**config.mk**
```make
export PLATFORM = asap7
export DESIGN_NAME = fft_sample_bridge_flat
export DESIGN_NICKNAME = d
export VERILOG_FILES = /design/src/rtl/fft_sample_bridge_if.sv /design/src/rtl/fft_sample_bridge.sv /design/src/flat_wrapper.sv
export SDC_FILE = /design/constraint.sdc
export NUM_CORES = 1
export LEC_CHECK = 0
export BUFFER_PORTS_ARGS = -buffer_cell BUFx2_ASAP7_75t_R
export CELL_PAD_IN_SITES_DETAIL_PLACEMENT = 0
export CELL_PAD_IN_SITES_GLOBAL_PLACEMENT = 1
export CORE_MARGIN = 1
export CORE_UTILIZATION = 46
export CORNER = TC
export DETAILED_ROUTE_END_ITERATION = 8
export PLACE_DENSITY = 0.79
export SETUP_SLACK_MARGIN = 50.0
export SYNTH_ARGS = -nofsm -noshare
export SYNTH_HDL_FRONTEND = slang
export SYNTH_SLANG_ARGS = --single-unit
export TNS_END_PERCENT = 1
```
**constraint.sdc**
```tcl
# times in ps, capacitances in fF
create_clock -name i_clk -period 570 [get_ports i_clk]
set_input_delay 142.5 -clock i_clk [delete_from_list [all_inputs] [get_ports i_clk]]
set_output_delay 142.5 -clock i_clk [all_outputs]
set_load 2 [all_outputs]
```
**src/rtl/fft_sample_bridge_if.sv**
```systemverilog
// Interface bundle for fft_sample_bridge: frame control, input stream,
// sample RAM port and output stream. The bridge uses the slave view; the
// surrounding system (core wrapper or testbench) uses the master view.
interface fft_sample_bridge_if #(
    parameter int DATA_WIDTH = 32,
    parameter int ADDR_WIDTH = 12
);
    // Frame control
    logic                    i_start;
    logic [ADDR_WIDTH:0]     i_samples_number;
    logic                    o_data_loaded;
    logic                    i_calc_end;
    logic                    o_busy;
    logic                    o_len_err;

    // Input sample stream
    logic                    i_s_valid;
    logic [DATA_WIDTH-1:0]   i_s_data;
    logic                    i_s_last;
    logic                    o_s_ready;

    // Sample RAM port
    logic [ADDR_WIDTH-1:0]   o_ram_addr;
    logic [DATA_WIDTH-1:0]   o_ram_wdata;
    logic                    o_ram_we;
    logic                    o_ram_re;
    logic [DATA_WIDTH-1:0]   i_ram_rdata;

    // Output sample stream
    logic                    o_m_valid;
    logic [DATA_WIDTH-1:0]   o_m_data;
    logic                    o_m_last;
    logic                    i_m_ready;

    // Bridge side
    modport slave (
        input  i_start, i_samples_number, i_calc_end,
        input  i_s_valid, i_s_data, i_s_last,
        input  i_ram_rdata,
        input  i_m_ready,
        output o_data_loaded, o_busy, o_len_err,
        output o_s_ready,
        output o_ram_addr, o_ram_wdata, o_ram_we, o_ram_re,
        output o_m_valid, o_m_data, o_m_last
    );

    // System side
    modport master (
        output i_start, i_samples_number, i_calc_end,
        output i_s_valid, i_s_data, i_s_last,
        output i_ram_rdata,
        output i_m_ready,
        input  o_data_loaded, o_busy, o_len_err,
        input  o_s_ready,
        input  o_ram_addr, o_ram_wdata, o_ram_we, o_ram_re,
        input  o_m_valid, o_m_data, o_m_last
    );
endinterface

```
**src/rtl/fft_sample_bridge.sv**
```systemverilog
// fft_sample_bridge: loads an N-sample frame from a valid/ready stream into
// the FFT sample RAM, waits for the core, then drains N results from the RAM
// to a valid/ready output stream with full backpressure on both sides.
//
// Optional build macro FFT_BRIDGE_BITREV_EN: when defined, frames are always
// 2^ADDR_WIDTH samples long and sample k is written to bitreverse(k); the
// drain order stays natural.
//
// Drain path: reads are issued against a credit of RAM_RD_LATENCY+1 slots
// (reads in flight + entries held in the return FIFO). Returning data is
// presented straight to the output when the FIFO is empty, so a held-high
// i_m_ready sees the first sample RAM_RD_LATENCY cycles after the first read
// and one sample per cycle after that.
module fft_sample_bridge #(
    parameter int DATA_WIDTH     = 32,
    parameter int ADDR_WIDTH     = 12,
    parameter int RAM_RD_LATENCY = 1   // legal range 1..3
) (
    input  logic               i_clk,
    input  logic               i_rstn,
    fft_sample_bridge_if.slave bus
);

    localparam int CNT_W      = ADDR_WIDTH + 1;
    localparam int DEPTH      = RAM_RD_LATENCY + 1;
    // Storage is sized for the largest legal latency; only DEPTH slots are used.
    localparam int FIFO_SLOTS = 4;
    localparam int OCC_W      = 3;

    localparam logic [CNT_W-1:0] CNT_ONE = CNT_W'(1);
    localparam logic [CNT_W-1:0] MAX_N   = CNT_W'(1) << ADDR_WIDTH;
    localparam logic [OCC_W-1:0] CREDITS = OCC_W'(DEPTH);
    localparam logic [1:0]       PTR_TOP = 2'(DEPTH - 1);

    typedef enum logic [1:0] {
        IDLE,
        LOAD,
        WAIT_CALC,
        DRAIN
    } state_t;

    state_t                  state;
    logic [CNT_W-1:0]        n_reg;      // frame length latched at start
    logic [CNT_W-1:0]        wcnt;       // samples written during LOAD
    logic [CNT_W-1:0]        rcnt;       // reads issued during DRAIN
    logic [CNT_W-1:0]        ocnt;       // samples delivered during DRAIN
    logic                    s_ready_q;
    logic                    busy_q;

    // rd_pipe[i] marks a read issued i+1 cycles ago
    logic [RAM_RD_LATENCY-1:0] rd_pipe;
    logic [DATA_WIDTH-1:0]     fifo_mem [FIFO_SLOTS];
    logic [1:0]                wr_ptr;
    logic [1:0]                rd_ptr;
    logic [OCC_W-1:0]          fifo_cnt;
    logic [OCC_W-1:0]          outstanding;

    logic                    start_ok;
    logic [CNT_W-1:0]        start_n;
    logic [ADDR_WIDTH-1:0]   wr_addr;
    logic                    wr_hs;
    logic                    wr_last;
    logic                    ret_valid;
    logic                    fifo_empty;
    logic                    m_valid;
    logic                    out_hs;
    logic                    out_last;
    logic                    rd_issue;
    logic                    fifo_push;
    logic                    fifo_pop;

    // Wrap a FIFO pointer at the last used slot rather than at a power of two.
    function automatic logic [1:0] next_ptr(input logic [1:0] p);
        return (p == PTR_TOP) ? 2'd0 : p + 2'd1;
    endfunction

`ifdef FFT_BRIDGE_BITREV_EN
    // Mirror the low ADDR_WIDTH bits of the sample index.
    function automatic logic [ADDR_WIDTH-1:0] bit_rev(input logic [ADDR_WIDTH-1:0] v);
        logic [ADDR_WIDTH-1:0] r;
        for (int i = 0; i < ADDR_WIDTH; i++) begin
            r[i] = v[ADDR_WIDTH-1-i];
        end
        return r;
    endfunction

    // Fixed full-size frame: every start is accepted and the requested length is not used.
    logic unused_samples_number;
    assign unused_samples_number = ^bus.i_samples_number;
    assign start_n  = MAX_N;
    assign start_ok = bus.i_start;
    assign wr_addr  = bit_rev(wcnt[ADDR_WIDTH-1:0]);
`else
    assign start_n  = bus.i_samples_number;
    assign start_ok = bus.i_start && (start_n != '0) && (start_n <= MAX_N);
    assign wr_addr  = wcnt[ADDR_WIDTH-1:0];
`endif

    // Load side: s_ready_q is high exactly while in LOAD.
    assign wr_hs   = s_ready_q & bus.i_s_valid;
    assign wr_last = (wcnt == n_reg - CNT_ONE);

    // Drain side: a return is either bypassed to the output or queued.
    assign ret_valid  = rd_pipe[RAM_RD_LATENCY-1];
    assign fifo_empty = (fifo_cnt == '0);
    assign m_valid    = !fifo_empty || ret_valid;
    assign out_hs     = m_valid && bus.i_m_ready;
    assign out_last   = (ocnt == n_reg - CNT_ONE);
    assign fifo_push  = ret_valid && !(fifo_empty && bus.i_m_ready);
    assign fifo_pop   = out_hs && !fifo_empty;
    assign rd_issue   = (state == DRAIN) && (rcnt < n_reg) &&
                        ((outstanding + fifo_cnt) < CREDITS);

    // Count reads currently in flight towards the credit limit.
    always_comb begin
        outstanding = '0;
        for (int i = 0; i < RAM_RD_LATENCY; i++) begin
            outstanding = outstanding + OCC_W'(rd_pipe[i]);
        end
    end

    // Share the RAM address between writes and reads and select the output sample.
    always_comb begin
        // NOTE: every signal written here gets a default first, so no path through the block can infer a latch.
        bus.o_ram_addr = '0;
        bus.o_m_data   = '0;
        if (wr_hs) begin
            bus.o_ram_addr = wr_addr;
        end else if (rd_issue) begin
            bus.o_ram_addr = rcnt[ADDR_WIDTH-1:0];
        end
        if (!fifo_empty) begin
            bus.o_m_data = fifo_mem[rd_ptr];
        end else if (ret_valid) begin
            bus.o_m_data = bus.i_ram_rdata;
        end
    end

    assign bus.o_ram_we      = wr_hs;
    assign bus.o_ram_wdata   = wr_hs ? bus.i_s_data : '0;
    assign bus.o_ram_re      = rd_issue;
    assign bus.o_data_loaded = wr_hs && wr_last;
    assign bus.o_len_err     = wr_hs && (bus.i_s_last != wr_last);
    assign bus.o_s_ready     = s_ready_q;
    assign bus.o_busy        = busy_q;
    assign bus.o_m_valid     = m_valid;
    assign bus.o_m_last      = m_valid && out_last;

    // Frame sequencing: IDLE -> LOAD -> WAIT_CALC -> DRAIN -> IDLE, with counters.
    always_ff @(posedge i_clk or negedge i_rstn) begin
        // NOTE: sequential state uses non-blocking assignments so every register sees pre-edge values regardless of statement order.
        if (!i_rstn) begin
            state     <= IDLE;
            n_reg     <= '0;
            wcnt      <= '0;
            rcnt      <= '0;
            ocnt      <= '0;
            s_ready_q <= 1'b0;
            busy_q    <= 1'b0;
        end else begin
            case (state)
                IDLE: begin
                    if (start_ok) begin
                        n_reg     <= start_n;
                        wcnt      <= '0;
                        s_ready_q <= 1'b1;
                        busy_q    <= 1'b1;
                        state     <= LOAD;
                    end
                end
                LOAD: begin
                    if (wr_hs) begin
                        wcnt <= wcnt + CNT_ONE;
                        if (wr_last) begin
                            s_ready_q <= 1'b0;
                            state     <= WAIT_CALC;
                        end
                    end
                end
                WAIT_CALC: begin
                    if (bus.i_calc_end) begin
                        rcnt  <= '0;
                        ocnt  <= '0;
                        state <= DRAIN;
                    end
                end
                DRAIN: begin
                    if (rd_issue) begin
                        rcnt <= rcnt + CNT_ONE;
                    end
                    if (out_hs) begin
                        ocnt <= ocnt + CNT_ONE;
                        if (out_last) begin
                            busy_q <= 1'b0;
                            state  <= IDLE;
                        end
                    end
                end
                default: begin
                    s_ready_q <= 1'b0;
                    busy_q    <= 1'b0;
                    state     <= IDLE;
                end
            endcase
        end
    end

    // Track reads in flight and the return FIFO's pointers and occupancy.
    always_ff @(posedge i_clk or negedge i_rstn) begin
        if (!i_rstn) begin
            rd_pipe  <= '0;
            wr_ptr   <= '0;
            rd_ptr   <= '0;
            fifo_cnt <= '0;
        end else begin
            rd_pipe[0] <= rd_issue;
            for (int i = 1; i < RAM_RD_LATENCY; i++) begin
                rd_pipe[i] <= rd_pipe[i-1];
            end
            if (fifo_push) begin
                wr_ptr <= next_ptr(wr_ptr);
            end
            if (fifo_pop) begin
                rd_ptr <= next_ptr(rd_ptr);
            end
            case ({fifo_push, fifo_pop})
                2'b10:   fifo_cnt <= fifo_cnt + 3'd1;
                2'b01:   fifo_cnt <= fifo_cnt - 3'd1;
                default: fifo_cnt <= fifo_cnt;
            endcase
        end
    end

    // Capture returning read data that cannot be handed straight to the output.
    always_ff @(posedge i_clk) begin
        // NOTE: the payload array has no reset; fifo_cnt alone says which entries are valid, so stale contents are never observed.
        if (fifo_push) begin
            fifo_mem[wr_ptr] <= bus.i_ram_rdata;
        end
    end

endmodule

```
**src/flat_wrapper.sv**
```systemverilog
// flat-port wrapper written by rule: the top's interface ports become plain ports
module fft_sample_bridge_flat 
#(
    parameter int DATA_WIDTH     = 32,
    parameter int ADDR_WIDTH     = 12,
    parameter int RAM_RD_LATENCY = 1                      
)
  (i_clk, i_rstn, bus_i_start, bus_i_samples_number, bus_i_calc_end, bus_i_s_valid, bus_i_s_data, bus_i_s_last, bus_i_ram_rdata, bus_i_m_ready, bus_o_data_loaded, bus_o_busy, bus_o_len_err, bus_o_s_ready, bus_o_ram_addr, bus_o_ram_wdata, bus_o_ram_we, bus_o_ram_re, bus_o_m_valid, bus_o_m_data, bus_o_m_last);
  fft_sample_bridge_if #(.DATA_WIDTH(DATA_WIDTH), .ADDR_WIDTH(ADDR_WIDTH)) bus_i ();
  input  logic i_clk;
  input  logic i_rstn;
  input wire logic [$bits(bus_i.i_start)-1:0] bus_i_start;
  input wire logic [$bits(bus_i.i_samples_number)-1:0] bus_i_samples_number;
  input wire logic [$bits(bus_i.i_calc_end)-1:0] bus_i_calc_end;
  input wire logic [$bits(bus_i.i_s_valid)-1:0] bus_i_s_valid;
  input wire logic [$bits(bus_i.i_s_data)-1:0] bus_i_s_data;
  input wire logic [$bits(bus_i.i_s_last)-1:0] bus_i_s_last;
  input wire logic [$bits(bus_i.i_ram_rdata)-1:0] bus_i_ram_rdata;
  input wire logic [$bits(bus_i.i_m_ready)-1:0] bus_i_m_ready;
  output wire logic [$bits(bus_i.o_data_loaded)-1:0] bus_o_data_loaded;
  output wire logic [$bits(bus_i.o_busy)-1:0] bus_o_busy;
  output wire logic [$bits(bus_i.o_len_err)-1:0] bus_o_len_err;
  output wire logic [$bits(bus_i.o_s_ready)-1:0] bus_o_s_ready;
  output wire logic [$bits(bus_i.o_ram_addr)-1:0] bus_o_ram_addr;
  output wire logic [$bits(bus_i.o_ram_wdata)-1:0] bus_o_ram_wdata;
  output wire logic [$bits(bus_i.o_ram_we)-1:0] bus_o_ram_we;
  output wire logic [$bits(bus_i.o_ram_re)-1:0] bus_o_ram_re;
  output wire logic [$bits(bus_i.o_m_valid)-1:0] bus_o_m_valid;
  output wire logic [$bits(bus_i.o_m_data)-1:0] bus_o_m_data;
  output wire logic [$bits(bus_i.o_m_last)-1:0] bus_o_m_last;
  assign bus_i.i_start = bus_i_start;
  assign bus_i.i_samples_number = bus_i_samples_number;
  assign bus_i.i_calc_end = bus_i_calc_end;
  assign bus_i.i_s_valid = bus_i_s_valid;
  assign bus_i.i_s_data = bus_i_s_data;
  assign bus_i.i_s_last = bus_i_s_last;
  assign bus_i.i_ram_rdata = bus_i_ram_rdata;
  assign bus_i.i_m_ready = bus_i_m_ready;
  assign bus_o_data_loaded = bus_i.o_data_loaded;
  assign bus_o_busy = bus_i.o_busy;
  assign bus_o_len_err = bus_i.o_len_err;
  assign bus_o_s_ready = bus_i.o_s_ready;
  assign bus_o_ram_addr = bus_i.o_ram_addr;
  assign bus_o_ram_wdata = bus_i.o_ram_wdata;
  assign bus_o_ram_we = bus_i.o_ram_we;
  assign bus_o_ram_re = bus_i.o_ram_re;
  assign bus_o_m_valid = bus_i.o_m_valid;
  assign bus_o_m_data = bus_i.o_m_data;
  assign bus_o_m_last = bus_i.o_m_last;
  fft_sample_bridge #(.DATA_WIDTH(DATA_WIDTH), .ADDR_WIDTH(ADDR_WIDTH), .RAM_RD_LATENCY(RAM_RD_LATENCY)) u_core (.i_clk(i_clk), .i_rstn(i_rstn), .bus(bus_i));
endmodule
```
Word-level counts from Yosys, hierarchy flattened:

Memories as Yosys holds them, arrays and structs flattened.
Index checks and enable logic that the tools add are counted.

* register bits: 64
* bits in latches: 0
* memory bits (writable): 128
* ROM bits: 0
* input bits: 84
* output and inout port bits: 84
* logic and storage cells: 102
* memories kept: 1

Memories
* u_core.fifo_mem: words 4, bits a word 32, read ports 1, clocked after memory_dff 0, write ports 1, line fft_sample_bridge.sv:52 `logic [DATA_WIDTH-1:0] fifo_mem [FIFO_SLOTS];`

* add/subtract/negate cells: 9
* $mul: 0
* div/mod/pow operators: 0
* $lt $le $gt $ge: 3
* equality and inequality tests: 17
* shifts and indexed selects: 0
* multiplexer cells: 32
* bitwise gates (word level): 1
* reductions and logical operators: 28

Operator list (number)
* $mux W32: 3
* $pmux W13 S2: 3
* $mux W13: 5
* $add A13 B1 Y13 const B: 3
* $eq A13 B13 Y1: 2
* $mux W12: 2
* $mux W2: 8
* $le A13 B13 Y1 const B: 1
* $lt A13 B13 Y1: 1
* $reduce_bool A13 Y1: 1
* $sub A13 B1 Y13 const B: 1
* $ne A2 B1 Y1 const B: 6
* $logic_and A1 B1 Y1: 11
* $reduce_and A3 Y1: 3
* $eq A2 B1 Y1 const B: 4
* $pmux W2 S4: 1
* $reduce_and A4 Y1: 2
* $reduce_bool A2 Y1: 4
* $mux W1: 7
* $eq A2 B2 Y1 const B: 3
* $pmux W3 S2: 1
* $reduce_and A6 Y1: 1
* $add A2 B1 Y2 const B: 2
* $pmux W1 S2: 2
* other kinds (12): 13

Longest topological paths before layout:

Gate-level depths: netlist of run 1.

* depth after elaboration: 7
* depth in mapped cells: 11
* mapped depth without buffers: 8

Worst setup path after synthesis of run 1:

Ideal clock, no wire load.

* kind: register to output
* start point: register u_core.n_reg[2]
* end point: output bus_o_len_err
* data arrival time: 361.4 ps
* required time: 427.5 ps
* setup slack: 66.1 ps
* cell stages (with the launch flop): 9
* buffers on the path: 0
* path through: DFFASRHQNx1 AND5x2 AND5x2 XNOR2x1 OR2x2 AND5x1 AND4x2 XOR2x1 AND2x4

* cells in the longest elaborated chain, start to end: 4

Ends and longest elaborated chain
* start, declared: line fft_sample_bridge.sv:43 `logic [CNT_W-1:0] n_reg;`
* start signal, assigned: line fft_sample_bridge.sv:164 `n_reg <= start_n;`
* $sub A13 B1 Y13: line fft_sample_bridge.sv:101 `assign wr_last = (wcnt == n_reg - CNT_ONE);`
* $eq A13 B13 Y1: line fft_sample_bridge.sv:101
* $ne A1 B1 Y1: line fft_sample_bridge.sv:143 `assign bus.o_len_err = wr_hs && (bus.i_s_last != wr_last);`
* $logic_and A1 B1 Y1: line fft_sample_bridge.sv:143
* end, declared: line flat_wrapper.sv:22 `output wire logic [$bits(bus_i.o_len_err)-1:0] bus_o_len_err;`

Every way passes these cells.

Worst setup path in the final report of run 1:

Ends and elaborated chain as after synthesis.

==> metrics.yaml, run 1 <==
nFillCells: 1852
area_growth_pct: 15.0
ys_ff_latch: 192
drive_above_1_share_pct: 27.4
p_seq_share_pct: 35.6
seq_area_frac_synth_pct: 38.8
ys_warn_count: 1
finalNonFillerCells: 1626
overflow: 0
detail_route.wl_per_cell_um: 2.08
cts_root_buffer: "BUFx4"
comb_power_share_pct: 47.6
cp-start-kind: "register"
clockBufferDepth: 2
synth_cells: 1273
fin_ws_ps: -29.8
cp.arrival_ps: 457
cts_tree: "built"
synthesis.area_um2: 159
synth_cell_type_count: 44
min_period_ps: 600
sw_frac_of_total_pct: 36.4
slew_headroom_pct: 18.5
rsz0062_at_grt: "yes"
cts_sinks: 192
cellPowerDensity_mw_per_mm2: 11400
worstPathRequired_ps: 428
switching_power_uw: 757
status: "finished, violations left"
grt_usage_pct: 9.65
drt.antenna.violating_nets: 0
leakage_nw: 150
drtIter0Drc: 266
criticalPathCategory: "register to output port"
slew_viol_final: 0
hold_violations: 0
cts-hold-fix-buffers: 0
cts_made_buffers: 17
cts-htree-levels: 4
grt_pass1_vias: 10700
dieArea_um2: 423
gp_congestion: 0.580
core_um2: 340
crit_fanout: 4
vias_per_cell: 7.24
maxCapViolations: 0
die_h_um: 20.6
worstMarginPinSlew_ps: 261
ir_worst_vdd_mv: 2.72
place_ws_ps: 29.9
nNetsFinal: 1561
ios: 168
synth_top_area_cell: "DFFHQNx1"
largest_reg_flops: 128
dr.pass1.iters: 4
dp_cells: 1572
rows: 68
setup_viol_count_final: 12
synth.area.top_cells: "DFFHQNx1, DFFASRHQNx1, AO21x1"
synth_top_area_share_pct: 23.5
period_share_pct: 105
power_frac_clock_pct: 16.8
grt_pass1_wl_um: 5370
hp-class: "register to register"
grt_max_degree: 130
synth_area_per_cell_um2: 0.125
critPathCaptureType: "output port"
regMostFlops: "u_core.fifo_mem"
port_buffers: 167
die_w_um: 20.6
clock_latency_ps: 89
hpwl_um: 2300
path_clk_slew_ps: 18
fmax_ghz: 1.67
start_util_pct: 46.7
drt_wl_total_um: 3390
antenna_cells: 0
drcViolationCount: 0
violations: "setup timing"
vias: 11800
p_int_mw: 1.32
fin_util_pct: 53.7
finClkSkew_ps: 7.08
[routing by layer]
layer | share of wire, % | vias to the layer above | GRT usage, % | routed length, um
M7 | 0 | - | 0 | 0
M6 | 0 | 0 | 0 | 0
M5 | 3.3 | 0 | 2.81 | 111
M4 | 7.4 | 136 | 2.47 | 251
M3 | 48 | 606 | 18.5 | 1630
M2 | 41 | 6397 | 23.5 | 1400
M1 | - | 4637 | - | -
[timing repair]
| item | in CTS | in global routing |
|---|---|---|
| gates resized for setup | 23 | 6 |
| setup buffers | 11 | 11 |
| setup endpoints to repair | 48 | 44 |
| pin swaps | 14 | 6 |
| endpoints found under the hold margin | 0 | 0 |
[kinds of logic (layout without fill, tap and decap cells)]
| group | after synthesis | in the layout | synth area share (%) |
|---|---|---|---|
| and+or+nand+nor | 452 | 452 | 25.8 |
| other | 1 | 64 | 0.0276 |
| buffers and inverters | 203 | 357 | 7.46 |
| AOI/OAI and AO/OA | 383 | 383 | 23.6 |
| adders and majority gates | 1 | 1 | 0.0827 |
| xor gates and xnor gates | 41 | 41 | 4.17 |
| DFF | 192 | 192 | 38.8 |
[path summary, 6_finish.rpt]
path | from | endpoint | slack (ps) | cells past startpoint
min in group asynchronous | i_rstn | u_core.wcnt[10]$_DFFE_PN0P_ | 95 | 1
setup / recovery | u_core.n_reg[2]$_DFFE_PN0P_ | bus_o_len_err | -30 | 9
hold reg to reg | u_core.bus.o_busy$_DFFE_PN0P_ | u_core.bus.o_busy$_DFFE_PN0P_ | 60 | 1
max in group asynchronous | i_rstn | u_core.fifo_cnt[0]$_DFFE_PN0P_ | 358 | 2
hold / removal | u_core.bus.o_busy$_DFFE_PN0P_ | u_core.bus.o_busy$_DFFE_PN0P_ | 60 | 1
setup reg to reg | u_core.bus.o_s_ready$_DFFE_PN0P_ | u_core.wcnt[12]$_DFFE_PN0P_ | 134 | 9
[synth_stat cells (all sizes together)]
cell	number
AOI22	1
AOI211	2
OA31	1
AO22	2
OA222	1
DFFHQN	128
INV	109
AO21	263
MAJ	1
OA21	19
NAND3	3
OAI22	1
AND3	99
NAND2	68
XNOR2	27
OR5	4
AOI21	15
OR2	12
OR3	35
AO31	2
AND4	10
TIEHI	1
OA211	44
AO32	4
AOI221	1
NOR2	174
OAI21	24
XOR2	14
OR4	14
DFFASRHQN	64
BUF	94
AND2	26
AND5	7
AO221	2
OA22	1
[final cells by class]
type                    instances  area, um2  area share, %
inverters                     109       4.88           2.68
flip-flops and latches        192       61.6           33.7
multi-input cells             877       85.4           46.8
clock inverters                 8       1.74          0.951
clock buffers                  24       4.90           2.68
repair buffers                216       17.2           9.44
well taps                     136       3.97           2.17
tie cells                      64       2.80           1.53
[through the flow]
stage          setup TNS (ps)  hold WS [ps]  cell area [um2]  power (mW)
2_1_floorplan               0          58.0              161        1.53
3_3_place_gp                0          61.1              173        1.71
3_5_place_dp                0          60.9              173        1.71
4_1_cts                  -113          60.6              181        2.07
5_1_grt                  -325          62.8              182        2.15
6_report                 -120          60.1              182        2.08
[power by group through the flow]
stage	Combinational (mW)	Clock (mW)	Sequential (mW)
final	0.990	0.349	0.741
after global placement	0.949	0	0.757
after global routing	1.04	0.366	0.749
after CTS	0.976	0.354	0.744
after detailed placement	0.953	0	0.758
after floorplan	0.818	0	0.715
[placed cells by master (no fill, tap or decap), drive strengths merged, types with 12 or more instances in the layout]
cell         n
AND2        26
AND3        99
AO21       263
AOI21       15
BUF        240
DFFASRHQN   64
DFFHQN     128
INV        113
NAND2       68
NOR2       174
OA21        19
OA211       44
OAI21       24
OR2         12
OR3         35
OR4         14
TIEHI       64
XNOR2       27
XOR2        14
[worst max-delay path, cell delays in order, from the launching register on]
cell and delay (ps):
DFFASRHQNx1 73, AND5x2 57, BUFx3 25, AND4x2 43
XNOR2x2 38, XNOR2x2 28, AND4x2 41, XOR2x1 25
AND2x4 21, BUFx6f 16
No activity file was read; power rests on OpenSTA's default activity.
==> run 2: changes to the inputs <==
- CELL_PAD_IN_SITES_DETAIL_PLACEMENT: 0 -> default
- CELL_PAD_IN_SITES_GLOBAL_PLACEMENT: 1 -> default
- CORE_UTILIZATION: 46 -> 55
- PLACE_DENSITY: 0.79 -> 0.75
==> metrics.yaml, run 2 (same netlist as run 1, synthesis figures left out) <==
cp.arrival_ps: 451  # -6 ps
cp-start-kind: "register"
hold_start: "u_core.bus.o_busy$_DFFE_PN0P_"
whs_path_depth: 1  # unchanged
min_period_ps: 594  # -5.99 ps
setup_viol_count_final: 12  # unchanged
m4_length_um: 310  # +24%
die_w_um: 19.0  # -7.7%
core_um2: 284  # -17%
worstPathRequired_ps: 428  # about the same
timing.rr.start: "u_core.bus.o_s_ready$_DFFE_PN0P_"
maxCapViolations: 0  # unchanged
fin_ws_ps: -23.8  # +5.99 ps
slowest_stage: "DFFASRHQNx1"
grt_max_degree: 90  # -31%
hp-class: "register to register"
clock_latency_ps: 91  # +2 ps
rows: 62  # -8.8%
grt_pass1_wl_um: 5150  # -4.2%
cts-hold-fix-buffers: 0  # unchanged
path_clk_slew_ps: 19  # about the same
vias: 11700  # -0.85%
violations: "setup timing"
rsz0062_at_grt: "yes"
crit_fanout: 4  # unchanged
detail_route.wl_per_cell_um: 2.00  # -4.2%
cp_cell_sequence: "BUFx3, AND3x1, XNOR2x2, XOR2x2, AND4x1, AND5x1, AND4x2, XOR2x1, AND2x4, BUFx6f"
finClkSkew_ps: 9.54  # +2.46 ps
min_to: "u_core.bus.o_busy$_DFFE_PN0P_"
slew_viol_final: 0  # unchanged
drcViolationCount: 0  # unchanged
drt_wl_total_um: 3210  # -5.2%
critPathCaptureType: "output port"
port_buffers: 167  # unchanged
r2r-end: "u_core.wcnt[12]$_DFFE_PN0P_"
final_cell_mix: "AO21x1, NOR2x1, BUFx2"
leakage_nw: 149  # -0.78%
dp_cells: 1561  # -0.70%
fin_util_pct: 64.1  # +10 points
critical_path_buf_inv_count: 2  # unchanged
drt.antenna.violating_nets: 0  # unchanged
period_share_pct: 104  # -1.1 points
regMostFlops: "u_core.fifo_mem"
vias_per_cell: 7.26  # +0.20%
grt_pass1_vias: 10600  # -0.43%
ir_worst_vdd_mv: 4.11  # +51%
nFillCells: 1523  # -18%
largest_reg_flops: 128  # unchanged
cts-htree-levels: 4  # unchanged
cellPowerDensity_mw_per_mm2: 11200  # -1.8%
status: "finished, violations left"
worstMarginPinSlew_ps: 191  # -69.6 ps
routed.top_layer: "M5"
layout_commonest_cell: "AO21x1"
ios: 168  # unchanged
slew_headroom_pct: 40.3  # +22 points
clockBufferDepth: 2  # unchanged
critPathMaxStageDelay_ps: 68  # -5 ps
setup_tns_ps: -102  # +18.4 ps
area_growth_pct: 14.7
start_util_pct: 55.9  # +9.2 points
nNetsFinal: 1556  # -0.32%
finalNonFillerCells: 1609  # -1.0%
rrSetupSlack_ps: 138  # +4 ps
cts_made_buffers: 17  # unchanged
drtIter0Drc: 325  # +22%
grt_usage_pct: 10.8  # +1.2 points
wl_m3_um: 1540  # -5.2%
cts_root_buffer: "BUFx4"
rr_worst_depth: 9  # unchanged
cts_tree: "built"
criticalPathCategory: "register to output port"
die_h_um: 19.0  # -7.7%
gp_congestion: 0.577  # -0.59%
dieArea_um2: 360  # -15%
fmax_ghz: 1.68  # +1.0%
antenna_cells: 0  # unchanged
overflow: 0  # unchanged
crit_family: "simple AND/OR/NAND/NOR gates"
dr.pass1.iters: 4  # unchanged
cts_sinks: 192  # unchanged
m2Wirelength_um: 1250  # -10%
drive_above_1_share_pct: 27.0  # -0.38 points
hpwl_um: 2200  # -4.3%
hold_violations: 0  # unchanged
-- run 2: changes by cell type in the layout (fill, tap and decap cells not counted), moves of 2 or more --
| cell | delta |
|---|---|
| BUFx3 | -10 |
| BUFx10 | -6 |
| BUFx6f | +4 |
| INVx2 | -2 |
| INVx1 | +3 |
| CKINVDCx6p67 | +3 |
-- run 2: worst max-delay path by stage --
stage | slack (ps) | cells past startpoint | end | from
4_1_cts | -24 | 10 | bus_o_len_err | u_core.n_reg[2]$_DFFE_PN0P_
6_report | -24 | 10 | bus_o_len_err | u_core.n_reg[2]$_DFFE_PN0P_
2_1_floorplan | 66 | 8 | bus_o_len_err | u_core.n_reg[2]$_DFFE_PN0P_
3_3_place_gp | 41 | 9 | bus_o_len_err | u_core.n_reg[0]$_DFFE_PN0P_
3_5_place_dp | 36 | 9 | bus_o_len_err | u_core.n_reg[0]$_DFFE_PN0P_
5_1_grt | -39 | 10 | bus_o_len_err | u_core.n_reg[2]$_DFFE_PN0P_
-- run 2: area by class of cell --
cell class                      count  area, um2  area share, %
Tie cell                           64       2.80           1.54
Clock buffer                       18       3.47           1.91
Sequential cell                   192       61.6           33.8
Multi-Input combinational cell    877       85.5           46.9
Clock inverter                     14       3.35           1.84
Tap cell                          124       3.62           1.99
Timing Repair Buffer              211       17.0           9.32
Inverter                          109       4.81           2.64
-- run 2: power by group --
part	switching (mW)	internal, mW
clock	0.173	0.145
sequential	0.149	0.591
combinational	0.440	0.538
total	0.763	1.28
-- run 2: repair_timing --
item                                    in CTS  in global routing
resized for setup                           21                  5
pin swaps                                   18                  7
setup buffers                               15                  1
endpoints found under the setup margin      48                 31
-- run 2: layer usage --
layer | GRT usage, % | up-vias
M4 | 3.00 | 140
M7 | 0 | -
M6 | 0 | 0
M3 | 21.1 | 721
M1 | - | 4628
M2 | 26.2 | 6187
M5 | 2.89 | 0
-- run 2: stage by stage --
stage          hold WS [ps]  setup WS [ps]  cell area, um2  power [mW]
6_report               61.1          -23.8             182        2.04
4_1_cts                60.8          -24.4             182        2.04
2_1_floorplan          58.0           66.1             161        1.53
3_5_place_dp           61.4           35.5             173        1.70
3_3_place_gp           60.8           40.6             173        1.69
5_1_grt                64.6          -39.1             182        2.11
==> run 3: changes to the inputs <==
- CORE_MARGIN: 1 -> 2.5
==> metrics.yaml, run 3 (same netlist as run 1, synthesis figures left out) <==
status: "finished, violations left"
violations: "setup timing"
timing.rr.start: "u_core.bus.o_s_ready$_DFFE_PN0P_"
cts_tree: "built"
period_share_pct: 106  # +1.5 points
die_w_um: 22.0  # +16%
grt_pass1_vias: 10500  # -1.4%
hp-class: "register to register"
ios: 168  # unchanged
maxCapViolations: 0  # unchanged
vias_per_cell: 7.29  # +0.47%
core_um2: 283  # -0.32%
drive_above_1_share_pct: 27.0  # -0.044 points
r2r-end: "u_core.wcnt[12]$_DFFE_PN0P_"
area_growth_pct: 14.0
design_power_total_mw: 2.04  # +0.11%
crit_fanout: 4  # unchanged
multi_input_area_um2: 85.4  # about the same
layout_commonest_cell: "AO21x1"
hpwl_um: 2470  # +12%
port_buffers: 167  # unchanged
clockBufferDepth: 2  # unchanged
drtIter0Drc: 406  # +25%
slew_viol_final: 0  # unchanged
criticalPathCategory: "register to output port"
cts_root_buffer: "BUFx4"
regMostFlops: "u_core.fifo_mem"
worstPathRequired_ps: 428  # about the same
critPathCaptureType: "output port"
nNetsFinal: 1551  # -0.32%
hold_violations: 0  # unchanged
slew_headroom_pct: 38.8  # -1.5 points
nFillCells: 1583  # +3.9%
drt.antenna.violating_nets: 0  # unchanged
fin_ws_ps: -32.3  # -8.50 ps
dp_cells: 1560  # -0.064%
cts_made_buffers: 17  # unchanged
dpl-instance-area_um2: 173  # -0.15%
clock_latency_ps: 90  # about the same
finClkSkew_ps: 7.87  # -1.67 ps
ff_latch_area_um2: 61.6  # unchanged
rows: 62  # unchanged
final_cell_mix: "AO21x1, NOR2x1, BUFx2"
whs_path_depth: 1  # unchanged
die_h_um: 22.0  # +16%
dieArea_um2: 483  # +34%
cts_sinks: 192  # unchanged
rr_worst_depth: 9  # unchanged
cts-htree-levels: 4  # unchanged
grt_usage_pct: 8.71  # -2.1 points
hold_start: "u_core.bus.o_busy$_DFFE_PN0P_"
min_period_ps: 602  # +8.50 ps
dr.pass1.iters: 4  # unchanged
leakage_nw: 148  # -0.68%
antenna_cells: 0  # unchanged
gp_congestion: 0.579  # +0.43%
largest_reg_flops: 128  # unchanged
rrSetupSlack_ps: 166  # +27 ps
rsz0062_at_grt: "yes"
drcViolationCount: 0  # unchanged
start_util_pct: 56.1  # +0.18 points
grt_pass1_wl_um: 5490  # +6.6%
path_clk_slew_ps: 19  # about the same
cp-start-kind: "register"
crit_start: "u_core.n_reg[3]$_DFFE_PN0P_"
worstMarginPinSlew_ps: 196  # +4.73 ps
min_to: "u_core.bus.o_busy$_DFFE_PN0P_"
drt_wl_total_um: 3520  # +9.5%
fmax_ghz: 1.66  # -1.4%
overflow: 0  # unchanged
cp.arrival_ps: 460  # +9 ps
setup_viol_count_final: 12  # unchanged
vias: 11700  # +0.16%
finalNonFillerCells: 1604  # -0.31%
ir_worst_vdd_mv: 4.03  # -2.2%
detail_route.wl_per_cell_um: 2.19  # +9.8%
setup_tns_ps: -111  # -9.67 ps
grt_max_degree: 114  # +27%
cellPowerDensity_mw_per_mm2: 11300  # +0.73%
fin_area_um2: 181  # -0.62%
fin_util_pct: 63.9  # -0.19 points
cts-hold-fix-buffers: 0  # unchanged
## run 3: area by class of cell
cell class,instances,share of cell area (%)
Tap cell,124,2.00
Sequential cell,192,34.0
Clock inverter,12,1.34
Clock buffer,20,2.08
Multi-Input combinational cell,877,47.2
Inverter,109,2.70
Tie cell,64,1.55
Timing Repair Buffer,206,9.09
## run 3: metal layers
layer	vias up	track usage, %	wire (um)
M7	-	0	0
M6	0	0	1
M5	2	3.05	183
M4	162	3.17	355
M3	688	16.9	1670
M2	6225	19.4	1300
M1	4618	-	-
## run 3: what timing repair did
item                       4_1_cts  5_1_grt
hold endpoints to repair         0        0
setup endpoints to repair       48       47
pin swaps                       18        3
resized for setup               30        8
setup buffers                   12        0
## run 3: how the worst max path moves through the flow
stage,end,slack (ps),cells after the start
floorplan,bus_o_len_err,66,8
global placement,bus_o_len_err,40,9
CTS,bus_o_len_err,-37,10
finish,bus_o_len_err,-32,10
global route,bus_o_len_err,-43,10
detailed placement,bus_o_len_err,37,9
## run 3: per-stage QoR
| stage | hold slack (ps) | setup slack [ps] |
|---|---|---|
| 6_report | 62.4 | -32.3 |
| 3_3_place_gp | 61.2 | 40.2 |
| 4_1_cts | 63.0 | -36.7 |
| 5_1_grt | 65.8 | -43.0 |
| 3_5_place_dp | 62.6 | 37.1 |
| 2_1_floorplan | 58.0 | 66.1 |
## run 3: worst max-delay path, cell delays in order (launching register included)
cell,delay (ps)
DFFASRHQNx1,68
AND5x2,55
BUFx3,25
XNOR2x2,21
OA211x2,26
AND4x1,31
AND5x1,38
AND4x2,43
XOR2x1,25
AND2x4,21
BUFx6f,16
## run 3: power by group
group / leakage, nW / internal (mW) / switching, mW
Combinational: 102 / 0.535 / 0.446
Clock: 7.36 / 0.150 / 0.168
Sequential: 39.0 / 0.592 / 0.149
